--- src/rtl/vga_scanout.sv ---
// Frame-buffer reader: scans 640x480@60 from a 160x120 3-bit buffer, each mega-pixel shown 4x4.
// Latency: outputs lag the counters by one pixel (2 clocks); free-running, no backpressure.
module vga_scanout #(
    parameter int H_VISIBLE = 640,
    parameter int H_FRONT   = 16,
    parameter int H_SYNC    = 96,
    parameter int H_BACK    = 48,
    parameter int V_VISIBLE = 480,
    parameter int V_FRONT   = 10,
    parameter int V_SYNC    = 2,
    parameter int V_BACK    = 33,
    parameter int MEGA_W    = 160
) (
    input  logic        clock50Mhz,
    input  logic        resetn,
    output logic [14:0] rd_addr,
    input  logic [2:0]  rd_data,
    output logic [7:0]  VGA_R,
    output logic [7:0]  VGA_G,
    output logic [7:0]  VGA_B,
    output logic        VGA_HS,
    output logic        VGA_VS,
    output logic        VGA_BLANK_N,
    output logic        VGA_SYNC_N,
    output logic        pix_en,
    output logic        frame_tick
);
    localparam logic [9:0] H_LAST   = 10'(H_VISIBLE + H_FRONT + H_SYNC + H_BACK - 1);
    localparam logic [9:0] V_LAST   = 10'(V_VISIBLE + V_FRONT + V_SYNC + V_BACK - 1);
    localparam logic [9:0] H_VIS    = 10'(H_VISIBLE);
    localparam logic [9:0] V_VIS    = 10'(V_VISIBLE);
    localparam logic [9:0] HS_START = 10'(H_VISIBLE + H_FRONT);
    localparam logic [9:0] HS_END   = 10'(H_VISIBLE + H_FRONT + H_SYNC);
    localparam logic [9:0] VS_START = 10'(V_VISIBLE + V_FRONT);
    localparam logic [9:0] VS_END   = 10'(V_VISIBLE + V_FRONT + V_SYNC);

    logic        r_pix_en;
    logic [9:0]  r_h_cnt;
    logic [9:0]  r_v_cnt;
    logic [14:0] r_rd_addr;
    logic [2:0]  r_rd_data;
    logic [7:0]  r_red;
    logic [7:0]  r_grn;
    logic [7:0]  r_blu;
    logic        r_hs;
    logic        r_vs;
    logic        r_blank_n;
    logic        r_frame_tick;

    logic        w_h_wrap;
    logic [9:0]  w_h_next;
    logic [9:0]  w_v_next;
    logic        w_vis_next;
    logic        w_vis;
    logic        w_tick_next;
    logic [14:0] w_x_mega;
    logic [14:0] w_y_mega;
    logic [14:0] w_row_base;
    logic [14:0] w_addr_next;

    assign w_h_wrap    = (r_h_cnt == H_LAST);
    assign w_h_next    = w_h_wrap ? 10'd0 : r_h_cnt + 10'd1;
    assign w_v_next    = !w_h_wrap ? r_v_cnt : ((r_v_cnt == V_LAST) ? 10'd0 : r_v_cnt + 10'd1);
    assign w_vis_next  = (w_h_next < H_VIS) && (w_v_next < V_VIS);
    assign w_vis       = (r_h_cnt < H_VIS) && (r_v_cnt < V_VIS);
    assign w_tick_next = (w_h_next == 10'd0) && (w_v_next == V_VIS);

    assign w_x_mega = {7'd0, w_h_next[9:2]};
    assign w_y_mega = {7'd0, w_v_next[9:2]};

    generate
        if (MEGA_W == 160) begin : g_shift_add
            assign w_row_base = (w_y_mega << 7) + (w_y_mega << 5);
        end else begin : g_mul
            assign w_row_base = 15'(w_y_mega * MEGA_W);
        end
    endgenerate

    assign w_addr_next = w_row_base + w_x_mega;

    // Address is issued on a pix_en edge; the data is captured on the following
    // (non-pixel) edge and turned into colour on the next pixel edge.
    always_ff @(posedge clock50Mhz or negedge resetn) begin
        if (!resetn) begin
            r_pix_en     <= 1'b0;
            r_h_cnt      <= 10'd0;
            r_v_cnt      <= 10'd0;
            r_rd_addr    <= 15'd0;
            r_rd_data    <= 3'd0;
            r_red        <= 8'h00;
            r_grn        <= 8'h00;
            r_blu        <= 8'h00;
            r_hs         <= 1'b1;
            r_vs         <= 1'b1;
            r_blank_n    <= 1'b0;
            r_frame_tick <= 1'b0;
        end else begin
            r_pix_en     <= ~r_pix_en;
            r_frame_tick <= 1'b0;
            if (!r_pix_en) begin
                r_rd_data <= rd_data;
            end else begin
                r_h_cnt      <= w_h_next;
                r_v_cnt      <= w_v_next;
                r_rd_addr    <= w_vis_next ? w_addr_next : 15'd0;
                r_frame_tick <= w_tick_next;
                r_red        <= {8{w_vis & r_rd_data[2]}};
                r_grn        <= {8{w_vis & r_rd_data[1]}};
                r_blu        <= {8{w_vis & r_rd_data[0]}};
                r_hs         <= ~((r_h_cnt >= HS_START) && (r_h_cnt < HS_END));
                r_vs         <= ~((r_v_cnt >= VS_START) && (r_v_cnt < VS_END));
                r_blank_n    <= w_vis;
            end
        end
    end

    assign pix_en      = r_pix_en;
    assign rd_addr     = r_rd_addr;
    assign VGA_R       = r_red;
    assign VGA_G       = r_grn;
    assign VGA_B       = r_blu;
    assign VGA_HS      = r_hs;
    assign VGA_VS      = r_vs;
    assign VGA_BLANK_N = r_blank_n;
    assign VGA_SYNC_N  = 1'b0;
    assign frame_tick  = r_frame_tick;
endmodule

--- config.mk ---
export PLATFORM = asap7
export DESIGN_NAME = vga_scanout
export DESIGN_NICKNAME = d
export VERILOG_FILES = /design/src/rtl/vga_scanout.sv
export SDC_FILE = /design/constraint.sdc
export NUM_CORES = 1
export LEC_CHECK = 0
export CAP_MARGIN = 20
export CORE_MARGIN = 2.5
export CORE_UTILIZATION = 58
export CORNER = BC
export DETAILED_ROUTE_END_ITERATION = 8
export DONT_BUFFER_PORTS = 1
export GPL_ROUTABILITY_DRIVEN = 0
export HOLD_SLACK_MARGIN = 8.0
export PLACE_DENSITY = 0.79
export SLEW_MARGIN = 10
export SYNTH_ARGS = -nofsm -noshare
export SYNTH_HDL_FRONTEND = slang
export SYNTH_SLANG_ARGS = --single-unit
--- constraint.sdc ---
# times in ps, capacitances in fF
create_clock -name clock50Mhz -period 410 [get_ports clock50Mhz]
set_input_delay 20.5 -clock clock50Mhz [delete_from_list [all_inputs] [get_ports clock50Mhz]]
set_output_delay 20.5 -clock clock50Mhz [all_outputs]
set_load 2 [all_outputs]
After elaboration in Yosys (flattened, before gate mapping)
Index checks and enable logic that the tools add are counted.
{ "word_totals": {"ff_bits": 46, "inputBits": 5} }
{ "op_classes": {"muxes": 5, "n_reduce_logical": 6, "n_eq_ne": 3, "n_addsub": 4, "bitwise": 6, "n_lt_le_gt_ge": 8} }
{ "op_table": {"columns": ["op", "count"], "rows": [
  ["10-bit < comparator (second input constant)", 3],
  ["10-bit by 9-bit < comparator with 1-bit output (second input constant)", 3],
  ["10-bit two-way mux", 3],
  ["10-bit by 1-bit adder with 10-bit output (second input constant)", 2],
  ["10-bit equality test (second input constant)", 2],
  ["15-bit by 13-bit adder with 15-bit output", 1],
  ["15-bit by 8-bit adder with 15-bit output", 1],
  ["15-bit two-way mux", 1],
  ["10-bit by 9-bit equality test with 1-bit output (second input constant)", 1],
  ["10-bit >= comparator (second input constant)", 1],
  ["10-bit by 9-bit >= comparator with 1-bit output (second input constant)", 1],
  ["10-bit zero test", 1],
  ["1-bit logical AND", 5],
  ["1-bit bitwise AND", 3],
  ["1-bit inverter", 3],
  ["1-bit two-way mux", 1]
]} }

Longest topological paths before layout
Gate-level depths: netlist (run 1).
{ "logic_depth": {"depth_word": 6, "ltp_mapped": 17} }

Worst setup path after synthesis (run 1)
Ideal clock, no wire load.
{ "synth_path": {"path_kind": "reg-to-reg", "from": "register r_h_cnt[2]", "to": "register r_rd_addr[13], in the netlist rd_addr[13]", "setup_slack_ps": -39.4, "t_required_ps": 395.2, "arrival_ps": 434.6, "path_stages_with_launch": 16, "path_buffers": 1, "cell_sequence": "DFFASRHQNx1 -> OR4x2 -> OR5x1 -> BUFx2 -> OR4x1 -> OA21x2 -> OAI22x1 -> FAx1 -> FAx1 -> INVx1 -> FAx1 -> NAND2x1 -> OR4x1 -> AO211x2 -> AND5x1 -> AO221x2"} }
{ "synth_between": {"elab_chain_cells": 5} }
{ "synth_lines": {"columns": ["element", "line", "source"], "rows": [
  ["start: declaration", "38", "logic [9:0] r_h_cnt;"],
  ["start signal: assignment", "103", "r_h_cnt <= w_h_next;"],
  ["10-bit equality test *", "61", "assign w_h_wrap = (r_h_cnt == H_LAST);"],
  ["10-bit two-way mux *", "63", "assign w_v_next = !w_h_wrap ? r_v_cnt : ((r_v_cnt == V_LAST) ? 10'd0 : r_v_cnt + 10'd1);"],
  ["net w_v_next[2]", "52", "logic [9:0] w_v_next;"],
  ["15-bit by 13-bit adder with 15-bit output / 10-bit by 9-bit < comparator with 1-bit output (equally long branches)", "73, 64", null],
  ["15-bit by 8-bit adder with 15-bit output / 1-bit logical AND (equally long branches)", "79, 64", null],
  ["15-bit two-way mux *", "105", "r_rd_addr <= w_vis_next ? w_addr_next : 15'd0;"],
  ["end signal: assignment", "105", null],
  ["end: declaration", "40", "logic [14:0] r_rd_addr;"]
]} }
Mark *: on every way through the listed nets, which the timed path passes. The rest lies on a longest branch.
A chain may end at the register's enable or synchronous reset.

Final worst setup path (run 1)
{ "layout_path": {"from": "register r_h_cnt[0]", "to": "register r_rd_addr[13], in the netlist rd_addr[13]"} }
{ "layout_between": {"elab_chain_cells": 5} }
{ "layout_lines": {"columns": ["element", "line", "source"], "rows": [
  ["10-bit by 1-bit adder with 10-bit output / 10-bit equality test (equally long branches)", "62, 61", null],
  ["10-bit two-way mux *", "62", "assign w_h_next = w_h_wrap ? 10'd0 : r_h_cnt + 10'd1;"],
  ["net w_h_next[9]", "51", "logic [9:0] w_h_next;"],
  ["parallel branches: the longest is 2 deep, another holds 15-bit by 8-bit adder with 15-bit output", null, null],
  ["15-bit two-way mux *", "105", null]
]} }
Mark *: on every way through the listed nets, which the timed path passes.

==> results of run 1 <==
## per-stage QoR
step	TNS [ps]	cell area (um^2)	cells	utilization, %	power [mW]
after global routing	-10.75	56.64	513	65.67	0.2253
after global placement	0	54.68	491	63.39	0.1201
after floorplan	-62.53	53.96	442	-	0.1242
after CTS	0	56.42	512	65.42	0.2208
final	0	56.64	513	65.67	0.2190
after detailed placement	-2.244	54.68	491	63.39	0.1201
## area by class of cell
type | instances | area [um^2] | share of cell area, %
inverter | 48 | 2.114 | 3.732
clock buffer | 6 | 0.5978 | 1.055
timing repair buffer | 43 | 3.601 | 6.358
clock inverter | 2 | 0.1750 | 0.3089
multi-input combinational | 253 | 28.68 | 50.63
sequential | 46 | 17.44 | 30.79
tie | 47 | 2.056 | 3.629
tap | 68 | 1.983 | 3.501
## registers in the layout, indices dropped and copies added (netlist names)
signal	flops
r_rd_data	3
VGA_B	1
r_v_cnt	10
VGA_HS	1
VGA_VS	1
rd_addr	15
VGA_R	1
VGA_BLANK_N	1
VGA_G	1
r_h_cnt	10
frame_tick	1
pix_en	1
## cell usage in the layout, fill, tap and decap left out, types with 4 or more instances in the layout
| master | synthesis | routed |
|---|---|---|
| OR3x1 | 24 | 24 |
| OR4x1 | 13 | 13 |
| NOR2x1 | 15 | 15 |
| TIEHIx1 | 1 | 46 |
| OR5x1 | 5 | 5 |
| AO22x1 | 5 | 5 |
| AND2x2 | 16 | 15 |
| FAx1 | 4 | 4 |
| NOR3x1 | 7 | 7 |
| AND4x1 | 8 | 8 |
| OA31x2 | 4 | 4 |
| AO221x1 | 4 | 4 |
| AO21x1 | 30 | 30 |
| XNOR2x2 | 14 | 14 |
| OR2x2 | 12 | 12 |
| OAI21x1 | 7 | 7 |
| AND3x1 | 14 | 14 |
| DFFASRHQNx1 | 46 | 46 |
| BUFx3 | 0 | 32 |
| BUFx2 | 44 | 16 |
| AOI21x1 | 4 | 4 |
| INVx1 | 48 | 47 |
| AND5x1 | 6 | 6 |
| OA21x2 | 12 | 12 |
| OA211x2 | 6 | 6 |
| AO31x2 | 4 | 4 |
| NAND2x1 | 17 | 16 |
## cell usage after synthesis, types with 2 or more instances
master / instances / area (um^2)
NAND2x1: 17 / 1.487
BUFx6f: 4 / 0.5832
OR3x1: 24 / 2.100
AND4x1: 8 / 0.8165
DFFASRHQNx1: 46 / 17.44
AOI21x1: 4 / 0.4666
OA21x2: 12 / 1.225
AND3x1: 14 / 1.225
OR4x1: 13 / 1.327
AND5x1: 6 / 0.6998
OAI21x1: 7 / 0.8165
AOI221x1: 2 / 0.4082
OA31x2: 4 / 0.8748
OA211x2: 6 / 0.6998
NOR2x1: 15 / 1.312
AO32x1: 3 / 0.3499
AO31x2: 4 / 0.9331
NAND3x1: 3 / 0.4811
XOR2x2: 3 / 0.4811
BUFx2: 44 / 3.208
NOR3x1: 7 / 1.123
AO221x1: 4 / 0.5832
OR5x1: 5 / 0.5832
INVx1: 48 / 2.100
FAx1: 4 / 0.8165
AOI211x1: 2 / 0.3499
AND2x2: 16 / 1.400
AOI22x1: 2 / 0.2916
AO22x1: 5 / 0.6561
AO21x1: 30 / 2.624
XNOR2x2: 14 / 2.245
OR2x2: 12 / 1.050
## worst reg2reg max path: cells and delay by family (launching register included)
kind	cells	stage delay [ps]
compound gates	2	42
xor+xnor	1	29
fa+ha+maj	3	101
buf+inv	2	27
flops	1	48
simple gates	7	144
## cells by family (layout without fill, tap and decap cells)
group                    after synthesis  after routing  synth area share (%)
other                                  2             47                0.1683
adder cells (fa/ha/maj)                5              5                 1.823
XOR/XNOR                              18             18                 5.582
AND/OR/NAND/NOR                      141            141                 26.40
AO/OA/AOI/OAI                         89             89                 21.15
buffers and inverters                 96             99                 11.33
flip-flops                            46             46                 33.55
## how the worst max path moves through the flow
| stage | from | endpoint | cells after the start |
|---|---|---|---|
| after floorplan | r_h_cnt[2] | rd_addr[13] | 15 |
| after global placement | r_h_cnt[0] | rd_addr[13] | 15 |
| final | r_h_cnt[0] | rd_addr[13] | 15 |
| after detailed placement | r_h_cnt[0] | rd_addr[13] | 15 |
| after CTS | r_h_cnt[0] | rd_addr[13] | 14 |
| after global routing | r_h_cnt[1] | rd_addr[13] | 15 |
## power breakdown
part	switching [mW]	leakage, nW	internal [mW]
Combinational	0.0124	27.5	0.00306
Sequential	0.000414	4.95	0.107
Clock	0.0595	0.576	0.0371
## metal layers
layer	vias up	track usage [%]	part of all wire (%)
M4	38	1.721	13
M2	2036	13.49	36
M5	0	1.124	1.9
M3	243	11.36	49
M7	-	0	0
M6	0	0	0
M1	1393	-	-
## timing repair
item / in CTS / in global routing
endpoints found under the hold margin: 49 / 0
setup buffers: 2 / 1
pin swaps: 6 / 14
gates resized for setup: 0 / 3
endpoints found under the setup margin: 2 / 3
hold buffers: 11 / 0
==> summary.txt, run 1 <==
Setup path
  • Crit path kind: reg -> reg
  • Most frequent CP cell: FAx1
  • Worst endpoint required time: ~440 ps
  • Worst path slowest cell: FAx1
  • Worst R2R Path Depth: 15
  • Reg2reg start: r_h_cnt[0]
  • Max incr delay on CP: about 50 ps
  • Reg2reg end: rd_addr[13]
  • Crit. End Element: register
  • Top delay family on crit path: simple AND/OR/NAND/NOR gates
  • CP Cell Sequence: OR4x2, OR3x1, NOR2x1, XNOR2x2, NAND2x2, INVx2, FAx1, FAx1, INVx1, FAx1, NAND2x1, OR4x1, AO211x2, NAND3x1, AO221x2
  • Worst Path Buf+Inv: 2
  • Critical Path AT: about 430 ps
  • CP max FO: 6
  • R2r setup slk: ~6.2 ps
  • CP Launch Type: register

Yosys
  • FF+latch count, synth: 46
  • Synthesized area: 51.98 um^2
  • Asr flop ratio synth: 100.0%
  • Post-synthesis sequential area ratio: around a third
  • Cell variety after synth: 41
  • Mean Syn Cell Area: ~0.13 um^2
  • Ys Warns: 1
  • Mapped Cells: around 400
  • Predominant post-synthesis flop cell: DFFASRHQNx1

GRT
  • Total Routing Usage GR: about 5.7%
  • Grt ovf: 0
  • Number of global-route vias before repair: roughly 3200
  • First-pass GRT wire length: between 1.5 and 2 mm
  • Largest net degree at the start of global routing: 53

Floorplanning
  • Die area: ~210 um^2
  • Die Y: roughly 14 um
  • Initial Util: 60.26%
  • Ports: 50
  • Core area: between 80 and 90 um^2
  • Row count: 34
  • Die X: 14.47 um

Finish
  • Nets: around 450
  • N_diodes: 0
  • Layout cell share with drive strength beyond 1: approximately 29%
  • Area growth, synth to finish: 8.976%
  • Total of fill cells in the finished design: 430

Min path
  • Worst hold path class: in -> async

Route
  • Drt drc: 0
  • 1st-iter DRT viols: 74
  • Final antenna-violating net count: 0
  • WL per Instance: ~2.0 um
  • Vias per cell: 7.232
  • Pre-antenna DRT Iters: 4
  • M3 wire length: 503 um
  • M2 WL: 367 um
  • Drt total wl: between 1 and 1.5 mm
  • Vias: 3710
  • M4 WL: between 100 and 150 um

Pwr
  • Peak VDD IR: around 1.9 mV
  • Cell Pwr Density: between 3000 and 4000 nW/um^2
  • Lkg Pwr: approximately 33 nW

STA
  • Fin Hold WS: ~7.9 ps
  • Crit share post-route: between 90% and 100%
  • Slew margin rel.: about 48%
  • Worst clock skew: 4.545 ps
  • Final setup fails: 0
  • Slew Viols, Final: 0
  • Fmax: 2.477 GHz
  • Hold Violations, Final: 0
  • Worst-Margin Slew: between 150 and 200 ps
  • RSZ-0062 raised after global routing: yes
  • Final WS setup: slightly above 6 ps
  • Period minus WS final: between 400 and 500 ps

Clock network
  • Clock transition at path regs: 35 ps
  • CTS tree: built
  • # clock sinks: 46
  • Number of H-tree levels: 2
  • CTS Buf Count: 5
  • Deepest clock path buffer count: 2
  • Clock Latency Late Sink: around 43 ps
  • Clk root buf: BUFx2

Placement
  • Detailed placer's ending HPWL: 746.6 um
  • Number of port buffers: 0
  • Post-place setup slack: -2.244 ps

Status
  • Outcome: completed

Flow run
  • Max cap viols: 0
Note: power is estimated with default switching activity, not from simulation.
==> inputs of run 2 (changes only) <==
--- a/config.mk
+++ b/config.mk
@@ -6,14 +6,16 @@
 export NUM_CORES = 1
 export LEC_CHECK = 0
 export CAP_MARGIN = 20
+export CELL_PAD_IN_SITES_DETAIL_PLACEMENT = 2
+export CELL_PAD_IN_SITES_GLOBAL_PLACEMENT = 2
 export CORE_MARGIN = 2.5
-export CORE_UTILIZATION = 58
+export CORE_UTILIZATION = 38
 export CORNER = BC
 export DETAILED_ROUTE_END_ITERATION = 8
 export DONT_BUFFER_PORTS = 1
 export GPL_ROUTABILITY_DRIVEN = 0
 export HOLD_SLACK_MARGIN = 8.0
-export PLACE_DENSITY = 0.79
+export PLACE_DENSITY_LB_ADDON = 0.1
 export SLEW_MARGIN = 10
 export SYNTH_ARGS = -nofsm -noshare
 export SYNTH_HDL_FRONTEND = slang
==> summary.txt, run 2 (synthesis results as in run 1) <==
Status
  • Outcome: completed

Floorplanning
  • Ports: 50
  • Row count: 42
  • Die area: 278.7 um^2
  • Die X: ~17 um
  • Initial Util: 39.48%
  • Die Y: approximately 17 um
  • Core area: 131.7 um^2

STA
  • Slew Viols, Final: 0
  • Slew margin rel.: between 50 and 60%
  • Final setup fails: 0
  • Period minus WS final: 401.6 ps
  • RSZ-0062 raised after global routing: yes
  • Final WS setup: 8.380 ps
  • Setup TNS after final layout: 0 ps
  • Hold Violations, Final: 0
  • Worst-Margin Slew: around 160 ps
  • Fin Hold WS: roughly 15 ps
  • Crit share post-route: 97.96%
  • Worst clock skew: between 3 and 4 ps
  • Fmax: between 2 and 2.5 GHz

Route
  • M3 wire length: 619 um
  • M2 WL: approximately 540 um
  • WL per Instance: 2.324 um
  • Final antenna-violating net count: 0
  • Drt drc: 0
  • Vias: between 3000 and 4000
  • M4 WL: between 80 and 90 um
  • Vias per cell: 6.956
  • 1st-iter DRT viols: 104
  • Drt total wl: between 1 and 1.5 mm
  • Pre-antenna DRT Iters: 4

Pwr
  • Lkg Pwr: about 35 nW
  • Peak VDD IR: around 1.6 mV
  • Cell Pwr Density: 3997 nW/um^2
  • Total power: 0.2333 mW

Setup path
  • Critical Path AT: about 430 ps
  • Critical Path Sink: rd_addr[10]
  • Crit. End Element: register
  • Worst R2R Path Depth: 16
  • CP max FO: 5
  • Worst endpoint required time: 442 ps
  • Crit path kind: reg -> reg
  • Reg2reg end: rd_addr[10]
  • Worst Setup SP: r_h_cnt[0]
  • Reg2reg start: r_h_cnt[0]
  • R2r setup slk: around 8.4 ps
  • CP Launch Type: register

Finish
  • Final Util: about 44%
  • Total of fill cells in the finished design: 854
  • Most frequent cells in the layout: INVx1, DFFASRHQNx1, TIEHIx1
  • Nets: between 400 and 500
  • Layout cell share with drive strength beyond 1: 31.15%
  • Max reg flops: 15
  • N_diodes: 0
  • Area growth, synth to finish: 12.31%
  • Final design instance area without fill: approximately 60 um^2
  • Most common cell after layout, fill and taps aside: INVx1
  • Final non-filler cell total: 543

Placement
  • Detailed placer's ending HPWL: about 930 um
  • # placed instances: 513
  • Number of port buffers: 0
  • Post-place setup slack: 0.7914 ps
  • Post-Place Cell Area: between 50 and 60 um^2

GRT
  • Largest net degree at the start of global routing: 53
  • First-pass GRT wire length: roughly 2.0 mm
  • Number of global-route vias before repair: 3672
  • Total Routing Usage GR: under 10%
  • Grt ovf: 0

Clock network
  • Clock Latency Late Sink: about 45 ps
  • # clock sinks: 46
  • Clk root buf: BUFx4
  • CTS tree: built
  • Number of H-tree levels: 2
  • Deepest clock path buffer count: 2
  • Clock transition at path regs: approximately 22 ps
  • CTS Buf Count: 5

Flow run
  • Max cap viols: 0

Min path
  • Worst hold path class: in -> async
[run 2: cell count changes in the layout (fill, tap and decap cells not counted), sizes merged]
cell | before | now
BUF | 49 | 64
INV | 50 | 49
[run 2: what timing repair did]
action,in CTS,in global routing
gates resized for setup,0,2
pin swaps,2,11
setup buffers,2,6
endpoints found under the setup margin,1,5
endpoints found under the hold margin,49,0
hold buffers,14,0
[run 2: area by class of cell]
cell class,count,area [um^2],share of cell area [%]
tie cells,47,2.056,3.521
well taps,84,2.449,4.196
clock buffers,7,0.8165,1.399
multi-input cells,253,28.64,49.05
clock inverters,1,0.1021,0.1748
repair buffers,57,4.782,8.192
flip-flops and latches,46,17.44,29.87
inverters,48,2.100,3.596
[run 2: worst min path at each step]
stage	cells past startpoint	to	slack, ps	startpoint
6_report	2	r_v_cnt[8]	15	resetn
5_1_grt	5	r_rd_data[0]	19	rd_data[0]
4_1_cts	2	r_v_cnt[8]	18	resetn
3_5_place_dp	0	rd_addr[14]	8	resetn
2_1_floorplan	0	VGA_HS	-5	resetn
3_3_place_gp	0	rd_addr[14]	6	resetn
[run 2: worst max-delay path, cell delays in order, from the launching register on]
cell,delay [ps]
DFFASRHQNx1,45
OR4x2,39
OR3x1,27
NOR2x1,12
XNOR2x2,26
NAND2x1,11
INVx1,13
FAx1,55
FAx1,23
INVx1,15
BUFx3,17
AO21x1,17
OR3x1,21
OA21x2,18
OAI21x1,8
XNOR2x2,23
AO22x1,15
[run 2: per-layer routing]
layer / vias up / track usage, %
M7: - / 0
M6: 2 / 0
M5: 2 / 0.9039
M4: 32 / 1.980
M3: 142 / 10.87
M2: 2178 / 12.68
M1: 1421 / -
[run 2: where the power goes]
group	internal, mW	switching, mW	total (mW)
sequential	0.107	0.000464	0.107
clock	0.0509	0.0591	0.110
combinational	0.00353	0.0127	0.0162
total	0.161	0.0723	0.233
==> inputs of run 3 (changes only) <==
--- a/config.mk
+++ b/config.mk
@@ -5,14 +5,14 @@
 export SDC_FILE = /design/constraint.sdc
 export NUM_CORES = 1
 export LEC_CHECK = 0
+export BUFFER_PORTS_ARGS = -buffer_cell BUFx4_ASAP7_75t_R
 export CAP_MARGIN = 20
 export CELL_PAD_IN_SITES_DETAIL_PLACEMENT = 2
 export CELL_PAD_IN_SITES_GLOBAL_PLACEMENT = 2
 export CORE_MARGIN = 2.5
-export CORE_UTILIZATION = 38
+export CORE_UTILIZATION = 35
 export CORNER = BC
 export DETAILED_ROUTE_END_ITERATION = 8
-export DONT_BUFFER_PORTS = 1
 export GPL_ROUTABILITY_DRIVEN = 0
 export HOLD_SLACK_MARGIN = 8.0
 export PLACE_DENSITY_LB_ADDON = 0.1
==> constraint.sdc (replaced) <==
# times in ps, capacitances in fF
create_clock -name clock50Mhz -period 410 [get_ports clock50Mhz]
set_input_delay 82 -clock clock50Mhz [delete_from_list [all_inputs] [get_ports clock50Mhz]]
set_output_delay 82 -clock clock50Mhz [all_outputs]
set_load 2 [all_outputs]
==> summary.txt, run 3 (synthesis results as in run 1) <==
Route
  • Drt total wl: around 1.3 mm
  • 1st-iter DRT viols: 76
  • Pre-antenna DRT Iters: 2
  • Final antenna-violating net count: 0
  • Vias per cell: 6.841
  • Drt drc: 0
  • Vias: just under 4000
  • WL per Instance: 2.300 um

GRT
  • Total Routing Usage GR: 5.384%
  • First-pass GRT wire length: around 2.1 mm
  • Largest net degree at the start of global routing: 53
  • Grt ovf: 0
  • Number of global-route vias before repair: around 3800

Floorplanning
  • Die area: between 200 and 300 um^2
  • Initial Util: 36.17%
  • Die X: around 17 um
  • Core area: 143.7 um^2
  • Ports: 50
  • Die Y: roughly 17 um
  • Row count: 44

STA
  • Period minus WS final: 402.0 ps
  • Fin Hold WS: between 40 and 50 ps
  • Slew Viols, Final: 0
  • Fmax: 2.488 GHz
  • Final setup fails: 0
  • Worst-Margin Slew: around 150 ps
  • Worst clock skew: ~3.3 ps
  • RSZ-0062 raised after global routing: yes
  • Hold Violations, Final: 0
  • Slew margin rel.: 54.12%
  • Crit share post-route: a little under 100%

Setup path
  • Max incr delay on CP: 51 ps
  • Crit path kind: reg -> reg
  • Worst Setup SP: r_h_cnt[3]
  • Worst path slowest cell: FAx1
  • Crit. End Element: register
  • R2r setup slk: approximately 8.0 ps
  • CP Launch Type: register
  • Most frequent CP cell: FAx1
  • CP max FO: 5
  • Critical Path AT: between 400 and 500 ps
  • Reg2reg start: r_h_cnt[3]
  • CP Cell Sequence: OR4x2, OR5x1, OR4x1, OA21x2, OAI22x1, FAx1, FAx1, INVx1, FAx1, NAND2x1, OR4x1, AO211x2, AND5x1, AO221x2
  • Worst endpoint required time: approximately 440 ps

Pwr
  • Total power: around 0.24 mW
  • Lkg Pwr: ~38 nW
  • Peak VDD IR: 1.394 mV
  • Cell Pwr Density: just under 4000 nW/um^2

Placement
  • Detailed placer's ending HPWL: just over 1 mm
  • Number of port buffers: 48
  • Post-Place Cell Area: 60.51 um^2

Finish
  • Layout cell share with drive strength beyond 1: 35.17%
  • Register area: between 15 and 20 um^2
  • Final design instance area without fill: between 60 and 70 um^2
  • Most frequent cells in the layout: BUFx4, INVx1, DFFASRHQNx1, TIEHIx1, BUFx3
  • Total of fill cells in the finished design: 929
  • Most common cell after layout, fill and taps aside: BUFx4
  • Max reg flops: 15
  • Area growth, synth to finish: 19.30%
  • Nets: 497
  • N_diodes: 0
  • Area of the multi-input gates: between 20 and 30 um^2

Clock network
  • Clock Latency Late Sink: roughly 45 ps
  • # hold bufs at CTS: 0
  • CTS Buf Count: 5
  • Deepest clock path buffer count: 2
  • CTS tree: built
  • Clk root buf: BUFx4
  • Number of H-tree levels: 2
  • # clock sinks: 46
  • Clock transition at path regs: ~21 ps

Status
  • Outcome: completed

Min path
  • Worst hold path class: in -> async

Flow run
  • Max cap viols: 0
==> run 3: power breakdown <==
part / internal, mW / total, mW / switching, mW
sequential: 0.106 / 0.107 / 0.000437
clock: 0.0510 / 0.113 / 0.0617
combinational: 0.00941 / 0.0232 / 0.0137
total: 0.167 / 0.243 / 0.0758
==> run 3: per-layer routing <==
layer / vias to the layer above / track usage, % / wire length [um]
M1: 1480 / - / -
M2: 2295 / 11.96 / 552
M3: 141 / 10.88 / 657
M4: 31 / 2.215 / 94
M5: 0 / 0.9437 / 23
M6: 0 / 0 / 0
M7: - / 0 / 0
==> run 3: worst paths after layout <==
kind	to	cells past startpoint
min in group clock50Mhz	r_h_cnt[5]	1
max in group asynchronous	VGA_VS	1
hold reg to reg	r_h_cnt[5]	1
setup reg to reg	rd_addr[13]	14
hold / removal	rd_addr[14]	1
setup / recovery	rd_addr[13]	14
==> run 3: area by class of cell <==
cell class	instances	area share, %
sequential	46	28.12
clock inverter	1	0.1646
multi-input combinational	253	46.16
timing repair buffer	87	13.40
tap	88	4.138
inverter	48	3.386
clock buffer	7	1.317
tie	47	3.315
==> run 3: what timing repair did <==
| item | in CTS | in global routing |
|---|---|---|
| setup buffers | 2 | 4 |
| pin swaps | 4 | 11 |
| setup endpoints to repair | 1 | 5 |
| resized for setup | 0 | 1 |
==> run 3: worst max-delay path: cells and delay by family (launching register included) <==
kind                     cells  cell delay (ps)
flip-flops                   1               45
AND/OR/NAND/NOR              6              159
AO/OA/AOI/OAI                4               71
adder cells (fa/ha/maj)      3               94
buffers and inverters        1               18
==> run 3: stage by stage <==
stage / utilization, % / worst slack (ps) / setup TNS [ps] / cells
after floorplan: - / -24.54 / -62.53 / 442
after global placement: 42.11 / 8.258 / 0 / 563
after detailed placement: 42.11 / 2.700 / 0 / 563
after CTS: 42.87 / 2.590 / 0 / 573
after global routing: 43.15 / -2.259 / -2.374 / 577
final: 43.15 / 8.002 / 0 / 577
